### src/rtl/project3_controller.sv
// project3_controller
//
// Multi-cycle control unit for the Project 3 register-file/ALU datapath.
// It fetches 16-bit instructions over a request/valid handshake and decodes
// them. It then drives the register-file addresses, the ALU operation and the
// write enable. It also resolves the BEQZ zero-test branch.
//
// Ports:
//   clk          system clock, all state updates on the rising edge
//   reset        synchronous, active-high reset
//   start        leaves IDLE and begins fetching at pc=0 (only sampled in IDLE)
//   instr_req    instruction fetch request (high throughout FETCH)
//   instr_addr   fetch address, always equal to pc
//   instr_valid  instr_data is valid this cycle (only honoured in FETCH)
//   instr_data   16-bit instruction word
//   rf_ra/rf_rb  register-file read addresses (rs, rt)
//   rf_wa/rf_we  register-file write address and enable (WRITEBACK only)
//   alu_op       000 ADD, 001 SUB, 010 AND, 011 OR, 100 XOR, 101 PASS_A
//   alu_src_imm  ALU B operand comes from imm instead of read port B
//   imm          zero-extended immediate, instr[3:0]
//   alu_zero     datapath ALU result == 0
//   halted       HALT has executed; terminal until reset
//   illegal      sticky flag, an undefined opcode was decoded
//
// Instruction fields: op=[15:12], rd=[11:8], rs=[7:4], rt=[3:0].
// PC_W must be at least 8 so that the 8-bit branch offset fits.

module project3_controller #(
    parameter int PC_W = 8
) (
    input  logic            clk,
    input  logic            reset,
    input  logic            start,
    output logic            instr_req,
    output logic [PC_W-1:0] instr_addr,
    input  logic            instr_valid,
    input  logic [15:0]     instr_data,
    output logic [3:0]      rf_ra,
    output logic [3:0]      rf_rb,
    output logic [3:0]      rf_wa,
    output logic            rf_we,
    output logic [2:0]      alu_op,
    output logic            alu_src_imm,
    output logic [3:0]      imm,
    input  logic            alu_zero,
    output logic            halted,
    output logic            illegal
);

    localparam logic [2:0] S_IDLE      = 3'd0;
    localparam logic [2:0] S_FETCH     = 3'd1;
    localparam logic [2:0] S_DECODE    = 3'd2;
    localparam logic [2:0] S_EXECUTE   = 3'd3;
    localparam logic [2:0] S_WRITEBACK = 3'd4;
    localparam logic [2:0] S_HALTED    = 3'd5;

    logic [2:0]        state;
    logic [PC_W-1:0]   pc;
    logic [15:0]       ir;
    logic              illegal_q;

    logic [3:0]        op;
    logic              is_alu;
    logic              is_beqz;
    logic              is_halt;
    logic              is_illegal;
    logic              in_dx;
    logic signed [7:0] br_off;
    logic [PC_W-1:0]   pc_inc;
    logic [PC_W-1:0]   br_target;

    assign op         = ir[15:12];
    assign is_alu     = (op >= 4'd1) && (op <= 4'd6);
    assign is_beqz    = (op == 4'd7);
    assign is_halt    = (op == 4'd15);
    assign is_illegal = (op >= 4'd8) && (op <= 4'd14);

    // The branch offset is the 8-bit value {rd,rt}. The size cast sign-extends
    // it because br_off is signed. Both sums wrap modulo 2^PC_W.
    assign br_off    = {ir[11:8], ir[3:0]};
    assign pc_inc    = pc + PC_W'(1);
    assign br_target = pc_inc + PC_W'(br_off);

    // Main sequencer. IR is captured only in FETCH, so instr_valid in any other
    // state has no effect. NOP and illegal opcodes retire straight from
    // DECODE. BEQZ is resolved in EXECUTE by sampling alu_zero while the ALU
    // passes reg[rs] through.
    always_ff @(posedge clk) begin
        if (reset) begin
            state     <= S_IDLE;
            pc        <= '0;
            ir        <= '0;
            illegal_q <= 1'b0;
        end else begin
            case (state)
                S_IDLE: begin
                    if (start) begin
                        state <= S_FETCH;
                    end
                end
                S_FETCH: begin
                    if (instr_valid) begin
                        ir    <= instr_data;
                        state <= S_DECODE;
                    end
                end
                S_DECODE: begin
                    if (is_halt) begin
                        state <= S_HALTED;
                    end else if (is_alu || is_beqz) begin
                        state <= S_EXECUTE;
                    end else begin
                        pc    <= pc_inc;
                        state <= S_FETCH;
                        if (is_illegal) begin
                            illegal_q <= 1'b1;
                        end
                    end
                end
                S_EXECUTE: begin
                    if (is_beqz) begin
                        pc    <= alu_zero ? br_target : pc_inc;
                        state <= S_FETCH;
                    end else begin
                        state <= S_WRITEBACK;
                    end
                end
                S_WRITEBACK: begin
                    pc    <= pc_inc;
                    state <= S_FETCH;
                end
                S_HALTED: begin
                    state <= S_HALTED;
                end
                default: begin
                    state <= S_IDLE;
                end
            endcase
        end
    end

    // Moore outputs decoded from state and IR only. The datapath controls are
    // held from DECODE through WRITEBACK. They are forced to zero elsewhere,
    // so a stale IR never leaks out while idle, fetching or halted.
    always_comb begin
        in_dx       = (state == S_DECODE) || (state == S_EXECUTE) ||
                      (state == S_WRITEBACK);
        instr_req   = (state == S_FETCH);
        instr_addr  = pc;
        rf_ra       = 4'd0;
        rf_rb       = 4'd0;
        rf_wa       = 4'd0;
        rf_we       = 1'b0;
        alu_op      = 3'b000;
        alu_src_imm = 1'b0;
        imm         = 4'd0;
        halted      = (state == S_HALTED);
        illegal     = illegal_q;

        if (in_dx) begin
            rf_ra       = ir[7:4];
            rf_rb       = ir[3:0];
            imm         = ir[3:0];
            alu_src_imm = (op == 4'd6);
            case (op)
                4'd1:    alu_op = 3'b000;
                4'd2:    alu_op = 3'b001;
                4'd3:    alu_op = 3'b010;
                4'd4:    alu_op = 3'b011;
                4'd5:    alu_op = 3'b100;
                4'd6:    alu_op = 3'b000;
                4'd7:    alu_op = 3'b101;
                default: alu_op = 3'b000;
            endcase
        end

        if (state == S_WRITEBACK) begin
            rf_we = 1'b1;
            rf_wa = ir[11:8];
        end
    end

endmodule

### config.mk
export PLATFORM = asap7
export DESIGN_NAME = project3_controller
export DESIGN_NICKNAME = d
export VERILOG_FILES = /design/src/rtl/project3_controller.sv
export SDC_FILE = /design/constraint.sdc
export NUM_CORES = 1
export LEC_CHECK = 0
export ABC_AREA = 1
export BUFFER_PORTS_ARGS = -buffer_cell BUFx2_ASAP7_75t_R
export CELL_PAD_IN_SITES_DETAIL_PLACEMENT = 1
export CELL_PAD_IN_SITES_GLOBAL_PLACEMENT = 1
export CORE_MARGIN = 1
export CORE_UTILIZATION = 45
export CORNER = BC
export DETAILED_ROUTE_END_ITERATION = 10
export PLACE_DENSITY_LB_ADDON = 0.25
export SLEW_MARGIN = 20
export SYNTH_ARGS = -nofsm -noshare
export SYNTH_HDL_FRONTEND = slang
export SYNTH_SLANG_ARGS = --single-unit
### constraint.sdc
# times in ps, capacitances in fF
create_clock -name clk -period 340 [get_ports clk]
set_input_delay 51 -clock clk [delete_from_list [all_inputs] [get_ports clk]]
set_output_delay 51 -clock clk [all_outputs]
set_load 5 [all_outputs]
Yosys cells after proc, flatten, opt, wreduce, memory -nomap -nowiden
Index checks and enable logic that the tools add are counted.
Storage, ports and cells
  bits in registers: 28
  latch bits: 0
  RAM bits: 0
  memory bits (read-only): 0
  input port bits: 21
  output and inout bits: 32
  logic and storage cells: 58
  memories kept: 0
Operators by class
  $add $sub $neg: 2
  multipliers: 0
  divide/modulo/power cells: 0
  order comparisons: 4
  equal/unequal tests: 17
  shift-type cells: 0
  multiplexer cells: 18
  bitwise operators: 2
  reductions and logical operators: 11
Operators by type and width (count)
  2-to-1 mux 8 bit: 4
  one-hot mux 8 bit (3 select lines): 1
  one-hot mux 3 bit (6 select lines): 1
  equality test 4 x 3 -> 1 bit (second input constant): 4
  2-to-1 mux 3 bit: 5
  one-hot mux 3 bit (5 select lines): 1
  2-to-1 mux 4 bit: 3
  adder 8 x 1 -> 8 bit (second input constant): 1
  adder 8 bit: 1
  equality test 4 x 2 -> 1 bit (second input constant): 2
  inequality test 2 bit (second input constant): 4
  AND reduction 4 bit: 2
  equality test 3 x 2 -> 1 bit (second input constant): 2
  equality test 3 bit (second input constant): 2
  equality test 4 bit (second input constant): 1
  >= comparator 4 x 1 -> 1 bit (second input constant): 1
  >= comparator 4 bit (second input constant): 1
  <= comparator 4 x 3 -> 1 bit (second input constant): 1
  <= comparator 4 bit (second input constant): 1
  AND reduction 2 bit: 2
  equality test 3 x 1 -> 1 bit (second input constant): 1
  zero test 3 bit: 1
  logical OR 1 bit: 3
  nonzero test 3 bit: 1
  other kinds (5): 8

Longest topological paths before layout
Gate-level depths: netlist (run 1).
  word-level depth: 6
  mapped depth: 12
  gate-level depth less buffers: 12

Least setup slack after synthesis (run 1)
Ideal clock, no wire load.
  path type: register to register
  start: register pc[1], in the netlist instr_addr[1]
  end: register pc[5], in the netlist instr_addr[5]
  library setup time: 15.1 ps
  arrival: 223.6 ps
  required time: 324.9 ps
  path slack: 101.3 ps
  stages on the path, launching flop included: 10
  path buffers: 0
  period minus slack after synthesis: 238.7 ps
  path through: DFFHQNx1 -> XOR2x2 -> FAx1 -> FAx1 -> INVx1 -> NOR3x1 -> AOI21x1 -> XOR2x1 -> AO21x1 -> AOI21x1
Between the ends
  cells in the longest elaborated chain, start to end: 5
Ends and longest elaborated chain
  from (decl): line 58  | logic [PC_W-1:0] pc;
  from (signal assigned): line 113  | pc <= pc_inc;
  from (signal assigned): line 122  | pc <= alu_zero ? br_target : pc_inc;
  from (signal assigned): line 129  | pc <= pc_inc;
  adder 8 x 1 -> 8 bit *: line 81  | assign pc_inc = pc + PC_W'(1);
  adder 8 bit: line 82  | assign br_target = pc_inc + PC_W'(br_off);
  2-to-1 mux 8 bit: line 122
  2-to-1 mux 8 bit: line 121  | if (is_beqz) begin
  one-hot mux 8 bit (3 select lines) *: line 95  | case (state)
Mark *: on every way between the ends. The rest lies on a longest branch, timed or not. The select of a mux whose other input is x is not followed.
A chain may end at the register's enable or synchronous reset.

Worst setup path after layout (run 1)
  start: register state[2]
  end: output alu_src_imm
Between the ends
  cells in the longest elaborated chain, start to end: 4
Ends and longest elaborated chain
  from (decl): line 57  | logic [2:0] state;
  from (signal assigned): line 90  | state <= S_IDLE;
  from (signal assigned): line 98  | state <= S_FETCH;
  from (signal assigned): line 104  | state <= S_DECODE;
  equality test 3 x 2 -> 1 bit: line 146  | in_dx = (state == S_DECODE) || (state == S_EXECUTE) ||
  logical OR 1 bit: line 146
  logical OR 1 bit *: line 146
  2-to-1 mux 1 bit *: line 160  | if (in_dx) begin
  to (decl): line 43  | output logic alu_src_imm,
Mark *: on every way between the ends. The rest lies on a longest branch, timed or not.

==> results.sh, run 1 <==
export IMPL_synth_nets=280
export IMPL_drt_vias_per_instance=6.28
export IMPL_synth_warning_count=1
export IMPL_fmax_mhz=3770
export IMPL_nNetsFinal=322
export IMPL_most_repeated_library_cell_on_the_critical_path="AND3x1_ASAP7_75t_R"
export IMPL_cellPowerDensity_nw_per_um2=9600
export IMPL_totalNegativeSetupSlack_ps=0
export IMPL_synth_cell_area_sq_um=29.9
export IMPL_cts_sink_count=28
export IMPL_critical_path_top_delay_family="simple AND/OR/NAND/NOR gates"
export IMPL_dominantRegCellSynth="DFFHQNx1_ASAP7_75t_R"
export IMPL_synth_seq_area_share_pct=27.3
export IMPL_place_port_buffers=52
export IMPL_clock_power_share_pct=17.9
export IMPL_startpoint_of_the_worst_slack_reg_to_reg_timing_path="instr_addr[1]"
export IMPL_cellLeakagePower_uw=0.0220
export IMPL_synthesis_area_per_instance_sq_um=0.117
export IMPL_grt_start_max_net_pins=33
export IMPL_first_global_vias=2246
export IMPL_max_cap_violations=0
export IMPL_timing_worst_slew_pin_value_ps=201
export IMPL_combinational_power_share_pct=34.6
export IMPL_cp_max_fo=10
export IMPL_seq_power_share_pct=47.5
export IMPL_num_vias=2237
export IMPL_cts_root_buffer="BUFx2_ASAP7_75t_R"
export IMPL_finalMaxSlewViolations=0
export IMPL_synthDistinctLibCells=28
export IMPL_route_antenna_remaining_nets=0
export IMPL_hold_class="in2reg"
export IMPL_clock_insertion_delay_at_the_later_pin_of_the_skew_report_ps=39
export IMPL_crit_arrival_ps=215
export IMPL_peak_supply_drop_v=0.00257
export IMPL_worst_setup_path_start_kind="flop"
export IMPL_power_net_switching_uw=122
export IMPL_grt_pass1_wl_um=1010
export IMPL_criticalPathCategory="reg2out"
export IMPL_min_period_over_period_pct=78.1
export IMPL_multi_input_comb_area_sq_um=18.6
export IMPL_filler_cell_count=524
export IMPL_floorplan_initialDensity_pct=47.2
export IMPL_globalplace_congestion=0.525
export IMPL_final_hold_violation_count=0
export IMPL_highest_cell_delay_on_the_worst_timing_path_ps=51
export IMPL_worst_setup_path_end_kind="output pin"
export IMPL_fp_row_count=29
export IMPL_cpMaxStageDelayCell="DFFHQNx1_ASAP7_75t_R"
export IMPL_cell_internal_pwr_uw=211
export IMPL_period_needed_ps=266
export IMPL_cts_setup_buffers=0
export IMPL_wp_buf_inv=3
export IMPL_htree_num_levels=1
export IMPL_worst_hold_slack_ps=26.6
export IMPL_synth_top_area_share_pct=27.3
export IMPL_totalWireLength_um=625
export IMPL_die_height_um=10.2
export IMPL_power_switching_fraction_pct=36.6
export IMPL_n_antenna_cell=0
export IMPL_synthDominantAreaCellType="DFFHQNx1_ASAP7_75t_R"
export IMPL_unrepaired_setup_endpoints_after_global_routing="no"
export IMPL_groute_usage_overall_pct=7.68
export IMPL_cts_clk_slew_worst_paths_ps=37
export IMPL_post_dr_wirelength_cell_um=1.76
export IMPL_cts_resized=0
export IMPL_layout_area_seq_sq_um=8.16
export IMPL_syn_instance_count=257
export IMPL_coreArea_sq_um=63.4
export IMPL_synthArstFlopShare_pct=0
export IMPL_synth_top_cells_by_count="INVx1_ASAP7_75t_R, NAND2x1_ASAP7_75t_R, DFFHQNx1_ASAP7_75t_R"
export IMPL_grt_overflow=0
export IMPL_ctsLongestPathBuffers=2
export IMPL_area_growth_synth_to_final_pct=15.7
export IMPL_yosys_register_bits=28
export IMPL_drc=0
export IMPL_setup_viol_count_final=0
export IMPL_critPathLaunch="state[2]"
export IMPL_run_status="finished, final reports clean"
export IMPL_timing_clock_skew_ps=3.76
export IMPL_die_w_um=10.2
export IMPL_final_layout_size_suffix_gt1_share_pct=39.9
export IMPL_synth_area_leaders="DFFHQNx1_ASAP7_75t_R, NAND2x1_ASAP7_75t_R, AOI21x1_ASAP7_75t_R"
export IMPL_detailed_routing_iterations_pass_1=4
export IMPL_max_slew_margin_pct=37.1
export IMPL_dp_hpwl_um=504
export IMPL_post_synth_top_count_cell="INVx1_ASAP7_75t_R"
export IMPL_dieArea_sq_um=103
export IMPL_cts_tree="done"
export IMPL_min_delay_start="reset"
export IMPL_timing_critical_path_cells="INVx3 -> AND3x1 -> NOR2x2 -> INVx4 -> AND3x1 -> BUFx2"
export IMPL_holdBufCountCts=0
export IMPL_io_pins=53
export IMPL_worstPathRequired_ps=289
export IMPL_cts_buffers_inserted=3
export IMPL_drt_iter0_markers=27
[area by class of cell]
class	count	share of cell area (%)
Multi-Input combinational cell	172	53.7
Sequential cell	28	23.6
Timing Repair Buffer	52	10.9
Inverter	42	5.93
Tap cell	58	4.88
Clock buffer	4	0.968
[worst paths after layout]
check,end,slack (ps),cells past startpoint
setup / recovery,alu_src_imm,74,6
hold / removal,instr_addr[6],27,2
setup reg to reg,instr_addr[7],85,11
hold reg to reg,illegal,39,1
[registers in the layout, summed over array words and instances, names as in the netlist]
signal	flops
state	3
instr_addr	8
illegal	1
ir	16
[logic make-up after synthesis]
kind of cell | after synthesis | share of synthesized area (%)
AND/OR/NAND/NOR | 91 | 30.2
XOR/XNOR | 6 | 3.31
buffers and inverters | 57 | 10.6
flip-flops | 28 | 27.3
AO/OA/AOI/OAI | 73 | 27.3
adder cells (fa/ha/maj) | 2 | 1.36
[worst reg2reg max path, stage delays in order (launching register included)]
cell	delay, ps
DFFHQNx1_ASAP7_75t_R	62
XOR2x2_ASAP7_75t_R	38
FAx1_ASAP7_75t_R	25
FAx1_ASAP7_75t_R	27
INVx1_ASAP7_75t_R	12
NOR3x1_ASAP7_75t_R	14
AOI21x1_ASAP7_75t_R	16
INVx1_ASAP7_75t_R	12
NAND2x1_ASAP7_75t_R	9
AOI21x1_ASAP7_75t_R	11
OAI21x1_ASAP7_75t_R	9
AOI21x1_ASAP7_75t_R	10
[placed cells by master (no fill, tap or decap), drive strengths merged]
master and instances:
AND2 8, AND3 14, AND5 1, AO21 10, AOI21 20, AOI221 1
BUF 56, DFFHQN 28, FA 2, INV 42, NAND2 36, NAND3 2
NOR2 23, NOR3 2, OA21 10, OA211 19, OAI21 13, OR2 1
OR4 3, OR5 1, XOR2 6
[per-stage QoR]
step	worst slack, ps	util [%]	total power [uW]	cells	cell area [sq um]
floorplan	101	-	260	257	29.9
global placement	96.1	54.1	277	352	34.3
detailed placement	90.3	54.1	278	352	34.3
CTS	73.8	54.6	333	356	34.7
global route	65.9	54.6	342	356	34.7
finish	74.4	54.6	333	356	34.7
[layer usage]
layer | wire length (um) | GRT usage [%] | vias to the layer above
M4 | 57 | 3.38 | 28
M5 | 19 | 1.64 | 0
M3 | 302 | 15.6 | 95
M1 | - | - | 911
M7 | 0 | 0 | -
M6 | 0 | 0 | 0
M2 | 246 | 16.7 | 1203
[power by group through the flow]
stage | Combinational, uW | Sequential, uW | Clock (uW)
after floorplan | 101 | 159 | 0
after global placement | 114 | 162 | 0
after detailed placement | 115 | 163 | 0
after CTS | 116 | 158 | 59.5
after global routing | 120 | 159 | 62.6
final | 115 | 158 | 59.6
Note: power is estimated with default switching activity, not from simulation.
==> inputs of run 2 (changes only) <==
Settings changed: CORE_UTILIZATION 45 to 38.
Clock period 340 ps to 240 ps, I/O delays scaled along.
==> run 2 against run 1 <==
Net effect: hold slack got worse by 16 ps; core utilization fell by 6.8 points; first-iteration DRC count rose by 81%; clock skew rose by 0.38 ps; final area rose by 4.9%; combinational power rose by 53%; clock power rose by 35%; largest power group unchanged; critical path type is now reg2reg.
==> results.sh, run 2 (same netlist as run 1, synthesis figures left out) <==
export IMPL_run_status="finished, final reports clean"
export IMPL_period_needed_ps=239
export IMPL_max_flop_register="ir"
export IMPL_final_layout_size_suffix_gt1_share_pct=43.8
export IMPL_cts_root_buffer="BUFx2_ASAP7_75t_R"
export IMPL_globalplace_congestion=0.536
export IMPL_ctsLongestPathBuffers=2
export IMPL_cts_buffers_inserted=3
export IMPL_placement_setup_worst_slack_ps=2.01
export IMPL_startpoint_of_the_worst_slack_reg_to_reg_timing_path="instr_addr[0]"
export IMPL_worst_setup_path_end_kind="flop"
export IMPL_peak_supply_drop_v=0.00346
export IMPL_cts_clk_slew_worst_paths_ps=40
export IMPL_grt_pass1_wl_um=1020
export IMPL_largest_reg_flops=16
export IMPL_worst_setup_path_start_kind="flop"
export IMPL_worst_hold_slack_ps=10.9
export IMPL_use_m4_pct=2.21
export IMPL_area_growth_synth_to_final_pct=21.4
export IMPL_totalNegativeSetupSlack_ps=0
export IMPL_top_usage_layer="M2"
export IMPL_fp_row_count=32
export IMPL_floorplan_initialDensity_pct=39.4
export IMPL_nNetsFinal=339
export IMPL_io_pins=53
export IMPL_route_antenna_remaining_nets=0
export IMPL_die_height_um=10.9
export IMPL_htree_num_levels=1
export IMPL_cellLeakagePower_uw=0.0243
export IMPL_place_port_buffers=52
export IMPL_drt_iter0_markers=49
export IMPL_grt_m3_usage_pct=12.4
export IMPL_dieArea_sq_um=118
export IMPL_timing_worst_slew_pin_value_ps=91.5
export IMPL_cp_max_fo=3
export IMPL_max_slew_margin_pct=71.4
export IMPL_final_hold_violation_count=0
export IMPL_filler_cell_count=566
export IMPL_final_setup_worst_slack_ps=0.989
export IMPL_n_antenna_cell=0
export IMPL_min_delay_path_depth=2
export IMPL_die_w_um=10.9
export IMPL_grt_overflow=0
export IMPL_r2r_setup_slack_ps=1
export IMPL_dp_hpwl_um=501
export IMPL_max_cap_violations=0
export IMPL_cts_sink_count=28
export IMPL_detailed_routing_iterations_pass_1=4
export IMPL_holdBufCountCts=0
export IMPL_drt_vias_per_instance=5.92
export IMPL_timing_clock_skew_ps=4.14
export IMPL_worstHoldEndpoint="illegal"
export IMPL_postLayoutCoreUtil_pct=47.8
export IMPL_cellPowerDensity_nw_per_um2=13100
export IMPL_reg2reg_depth=11
export IMPL_grtUsagem2_pct=15.1
export IMPL_mostFrequentLayoutCells="BUFx2_ASAP7_75t_R, INVx1_ASAP7_75t_R, NAND2x1_ASAP7_75t_R, DFFHQNx1_ASAP7_75t_R, AOI21x1_ASAP7_75t_R"
export IMPL_endpoint_of_the_worst_register_to_register_path="instr_addr[7]"
export IMPL_finalMaxSlewViolations=0
export IMPL_cts_tree="done"
export IMPL_grt_start_max_net_pins=23
export IMPL_crit_arrival_ps=268
export IMPL_min_period_over_period_pct=99.6
export IMPL_setup_viol_count_final=0
export IMPL_groute_usage_overall_pct=6.50
export IMPL_coreArea_sq_um=76.0
export IMPL_hold_class="in2reg"
export IMPL_layout_cells_most_common="BUFx2_ASAP7_75t_R"
export IMPL_min_delay_start="reset"
export IMPL_post_dr_wirelength_cell_um=1.64
export IMPL_num_vias=2245
export IMPL_worstPathRequired_ps=269
export IMPL_drc=0
export IMPL_unrepaired_setup_endpoints_after_global_routing="yes"
export IMPL_criticalPathCategory="reg2reg"
export IMPL_first_global_vias=2196
export IMPL_totalWireLength_um=621
export IMPL_fmax_mhz=4180
export IMPL_clock_insertion_delay_at_the_later_pin_of_the_skew_report_ps=41
run 2: cell types whose count changed in the layout (fill, tap and decap cells not counted), sizes merged:
cell / before / now
BUF: 56 / 72
INV: 42 / 43
run 2: how the worst max path moves through the flow:
stage | slack [ps] | endpoint | cells after the start | from
after floorplan | 1 | instr_addr[5] | 9 | instr_addr[1]
after global placement | 5 | instr_addr[7] | 11 | instr_addr[0]
after detailed placement | 2 | instr_addr[7] | 11 | instr_addr[0]
after CTS | 0.1 | instr_addr[5] | 9 | instr_addr[0]
after global routing | -10 | instr_addr[7] | 11 | instr_addr[0]
final | 1 | instr_addr[7] | 11 | instr_addr[0]
run 2: timing repair:
item	in CTS	in global routing
gates resized for setup	2	2
setup endpoints to repair	13	16
setup buffers	1	4
pin swaps	0	3
run 2: cell type report:
cell class	count	area [sq um]	share of cell area [%]
tap	64	1.87	5.13
multi-input combinational	172	18.6	51.2
timing repair buffer	69	5.34	14.7
sequential	28	8.18	22.5
clock inverter	1	0.0729	0.200
inverter	42	2.06	5.65
clock buffer	3	0.219	0.601
run 2: where the power goes:
group          switching, uW  total, uW  internal (uW)
registers               19.7        220            200
clock network           60.7       80.7           20.0
logic                   97.0        176           78.9
total                    177        477            299
run 2: critical path, stage by stage (launching register included):
cell	delay [ps]
DFFHQNx1_ASAP7_75t_R	53
XOR2x2_ASAP7_75t_R	33
FAx1_ASAP7_75t_R	25
FAx1_ASAP7_75t_R	27
INVx1_ASAP7_75t_R	12
NOR3x1_ASAP7_75t_R	14
AOI21x1_ASAP7_75t_R	15
INVx1_ASAP7_75t_R	11
NAND2x1_ASAP7_75t_R	8
AOI21x1_ASAP7_75t_R	10
OAI21x1_ASAP7_75t_R	8
AOI21x1_ASAP7_75t_R	9
run 2: per-layer routing:
| layer | part of all wire (%) | wire (um) |
|---|---|---|
| M2 | 42 | 262 |
| M3 | 48 | 297 |
| M4 | 6.4 | 40 |
| M5 | 3.4 | 21 |
| M6 | 0 | 0 |
| M7 | 0 | 0 |
run 2: stage by stage:
step | cell area, sq um | total power, uW | instances
floorplan | 29.9 | 368 | 257
global placement | 35.5 | 398 | 370
detailed placement | 35.5 | 400 | 370
CTS | 36.0 | 476 | 375
global route | 36.4 | 493 | 379
finish | 36.4 | 477 | 379
==> inputs of run 3 (changes only) <==
Settings changed: BUFFER_PORTS_ARGS -buffer_cell BUFx2_ASAP7_75t_R to default, CORE_UTILIZATION 38 to 45, CTS_BUF_LIST from default to BUFx8_ASAP7_75t_R, DONT_BUFFER_PORTS from default to 1.
==> run 3 against run 2 <==
Net effect: die area decreased by 13%; fmax increased by 2.6%; critical path type unchanged; sequential cell count unchanged; non-clock buffer count decreased by 46; sequential power about the same; hold slack got worse by 7.3 ps; wire length unchanged; setup slack improved by 6.0 ps; total power increased by 4.5%; final area decreased by 9.0%; highest routed layer unchanged; sequential share of layout area increased by 2.2 points; largest cell class unchanged.
==> results.sh, run 3 (same netlist as run 1, synthesis figures left out) <==
export IMPL_run_status="finished, final reports clean"
export IMPL_drt_vias_per_instance=6.50
export IMPL_floorplan_initialDensity_pct=47.2
export IMPL_cell_internal_pwr_uw=328
export IMPL_worst_hold_slack_ps=3.65
export IMPL_power_switching_fraction_pct=34.1
export IMPL_grt_overflow=0
export IMPL_n_antenna_cell=0
export IMPL_drc=0
export IMPL_globalplace_congestion=0.521
export IMPL_final_setup_worst_slack_ps=7.02
export IMPL_cts_clk_slew_worst_paths_ps=16
export IMPL_placement_setup_worst_slack_ps=0.259
export IMPL_layout_cells_most_common="INVx1_ASAP7_75t_R"
export IMPL_combinational_power_share_pct=33.1
export IMPL_coreArea_sq_um=63.4
export IMPL_crit_arrival_ps=267
export IMPL_fp_row_count=29
export IMPL_r2r_setup_slack_ps=7
export IMPL_nNetsFinal=293
export IMPL_grt_pass1_wl_um=1020
export IMPL_max_flop_register="ir"
export IMPL_dp_hpwl_um=504
export IMPL_largest_reg_flops=16
export IMPL_finalMaxSlewViolations=0
export IMPL_fmax_mhz=4290
export IMPL_route_antenna_remaining_nets=0
export IMPL_cts_sink_count=28
export IMPL_max_slew_margin_pct=73.8
export IMPL_cts_setup_buffers=0
export IMPL_htree_num_levels=1
export IMPL_post_dr_wirelength_cell_um=1.90
export IMPL_endpoint_of_the_worst_register_to_register_path="instr_addr[7]"
export IMPL_first_global_vias=2116
export IMPL_cellLeakagePower_uw=0.0218
export IMPL_period_needed_ps=233
export IMPL_peak_supply_drop_v=0.00404
export IMPL_die_w_um=10.2
export IMPL_die_height_um=10.2
export IMPL_ctsLongestPathBuffers=2
export IMPL_timing_clock_skew_ps=2.40
export IMPL_min_period_over_period_pct=97.1
export IMPL_place_port_buffers=0
export IMPL_final_hold_violation_count=0
export IMPL_dieArea_sq_um=103
export IMPL_worstPathRequired_ps=274
export IMPL_hold_class="in2reg"
export IMPL_seq_power_share_pct=44.3
export IMPL_startpoint_of_the_worst_slack_reg_to_reg_timing_path="instr_addr[0]"
export IMPL_grt_start_max_net_pins=33
export IMPL_timing_worst_slew_pin_value_ps=84.0
export IMPL_groute_usage_overall_pct=7.79
export IMPL_worst_setup_path_start_kind="flop"
export IMPL_mostFrequentLayoutCells="INVx1_ASAP7_75t_R, NAND2x1_ASAP7_75t_R, DFFHQNx1_ASAP7_75t_R, BUFx3_ASAP7_75t_R, AOI21x1_ASAP7_75t_R"
export IMPL_max_cap_violations=0
export IMPL_criticalPathCategory="reg2reg"
export IMPL_final_layout_size_suffix_gt1_share_pct=33.6
export IMPL_io_pins=53
export IMPL_setup_viol_count_final=0
export IMPL_worst_setup_path_end_kind="flop"
export IMPL_power_net_switching_uw=170
export IMPL_cellPowerDensity_nw_per_um2=15000
export IMPL_cts_tree="done"
export IMPL_min_delay_path_depth=2
export IMPL_filler_cell_count=454
export IMPL_critPathLaunch="instr_addr[0]"
export IMPL_clock_insertion_delay_at_the_later_pin_of_the_skew_report_ps=36
export IMPL_unrepaired_setup_endpoints_after_global_routing="yes"
export IMPL_totalWireLength_um=621
export IMPL_drt_iter0_markers=26
export IMPL_postLayoutCoreUtil_pct=52.2
export IMPL_endpoint="instr_addr[7]"
export IMPL_cts_buffers_inserted=3
export IMPL_cts_root_buffer="BUFx8_ASAP7_75t_R"
export IMPL_num_vias=2119
export IMPL_clock_power_share_pct=22.6
export IMPL_area_growth_synth_to_final_pct=10.5
export IMPL_cp_max_fo=3
export IMPL_reg2reg_depth=11
export IMPL_detailed_routing_iterations_pass_1=3
[run 3: metrics by stage]
stage	instance area, sq um	TNS (ps)	power, uW	cells
after floorplan	29.9	0	368	257
after global placement	32.5	0	389	322
after detailed placement	32.5	0	391	322
after CTS	33.1	0	500	326
after global routing	33.1	-3.66	512	326
final	33.1	0	498	326
[run 3: worst max-delay path, cell delays in order (launching register included)]
cell and delay, ps:
DFFHQNx1_ASAP7_75t_R 49, XOR2x2_ASAP7_75t_R 30, FAx1_ASAP7_75t_R 29, FAx1_ASAP7_75t_R 26
INVx1_ASAP7_75t_R 14, NOR3x1_ASAP7_75t_R 16, AOI21x1_ASAP7_75t_R 19, INVx1_ASAP7_75t_R 10
NAND2x1_ASAP7_75t_R 10, AOI21x1_ASAP7_75t_R 9, OAI21x1_ASAP7_75t_R 11, AOI21x1_ASAP7_75t_R 7
[run 3: layout make-up]
type	count	area, sq um	area share, %
Timing Repair Buffer	23	2.03	6.12
Tap cell	58	1.69	5.11
Multi-Input combinational cell	172	18.6	56.3
Inverter	42	2.06	6.21
Clock buffer	3	0.525	1.59
Sequential cell	28	8.16	24.7
[run 3: worst min path at each step]
stage	slack [ps]	end	startpoint
final	4	instr_addr[0]	reset
after global routing	4	instr_addr[0]	reset
after CTS	3	instr_addr[0]	reset
after detailed placement	32	illegal	reset
after global placement	32	illegal	reset
after floorplan	35	illegal	illegal
[run 3: metal layers]
layer  vias to the layer above  global-route usage, %  routed length, um
M7                           -                      0                  0
M6                           0                      0                  0
M5                           0                   1.47                 20
M4                          29                   3.14                 52
M3                          87                   15.0                294
M2                        1150                   18.2                254
M1                         853                      -                  -
[run 3: what timing repair did]
action | CTS | global route
setup endpoints to repair | 0 | 10
gates resized for setup | 0 | 2
endpoints found under the hold margin | 4 | 0
hold buffers | 1 | 0
[run 3: power by group through the flow]
stage	combinational, uW	sequential [uW]	clock [uW]
finish	165	221	113
global route	173	222	117
CTS	166	221	113
detailed placement	164	227	0
global placement	163	226	0
floorplan	143	226	0
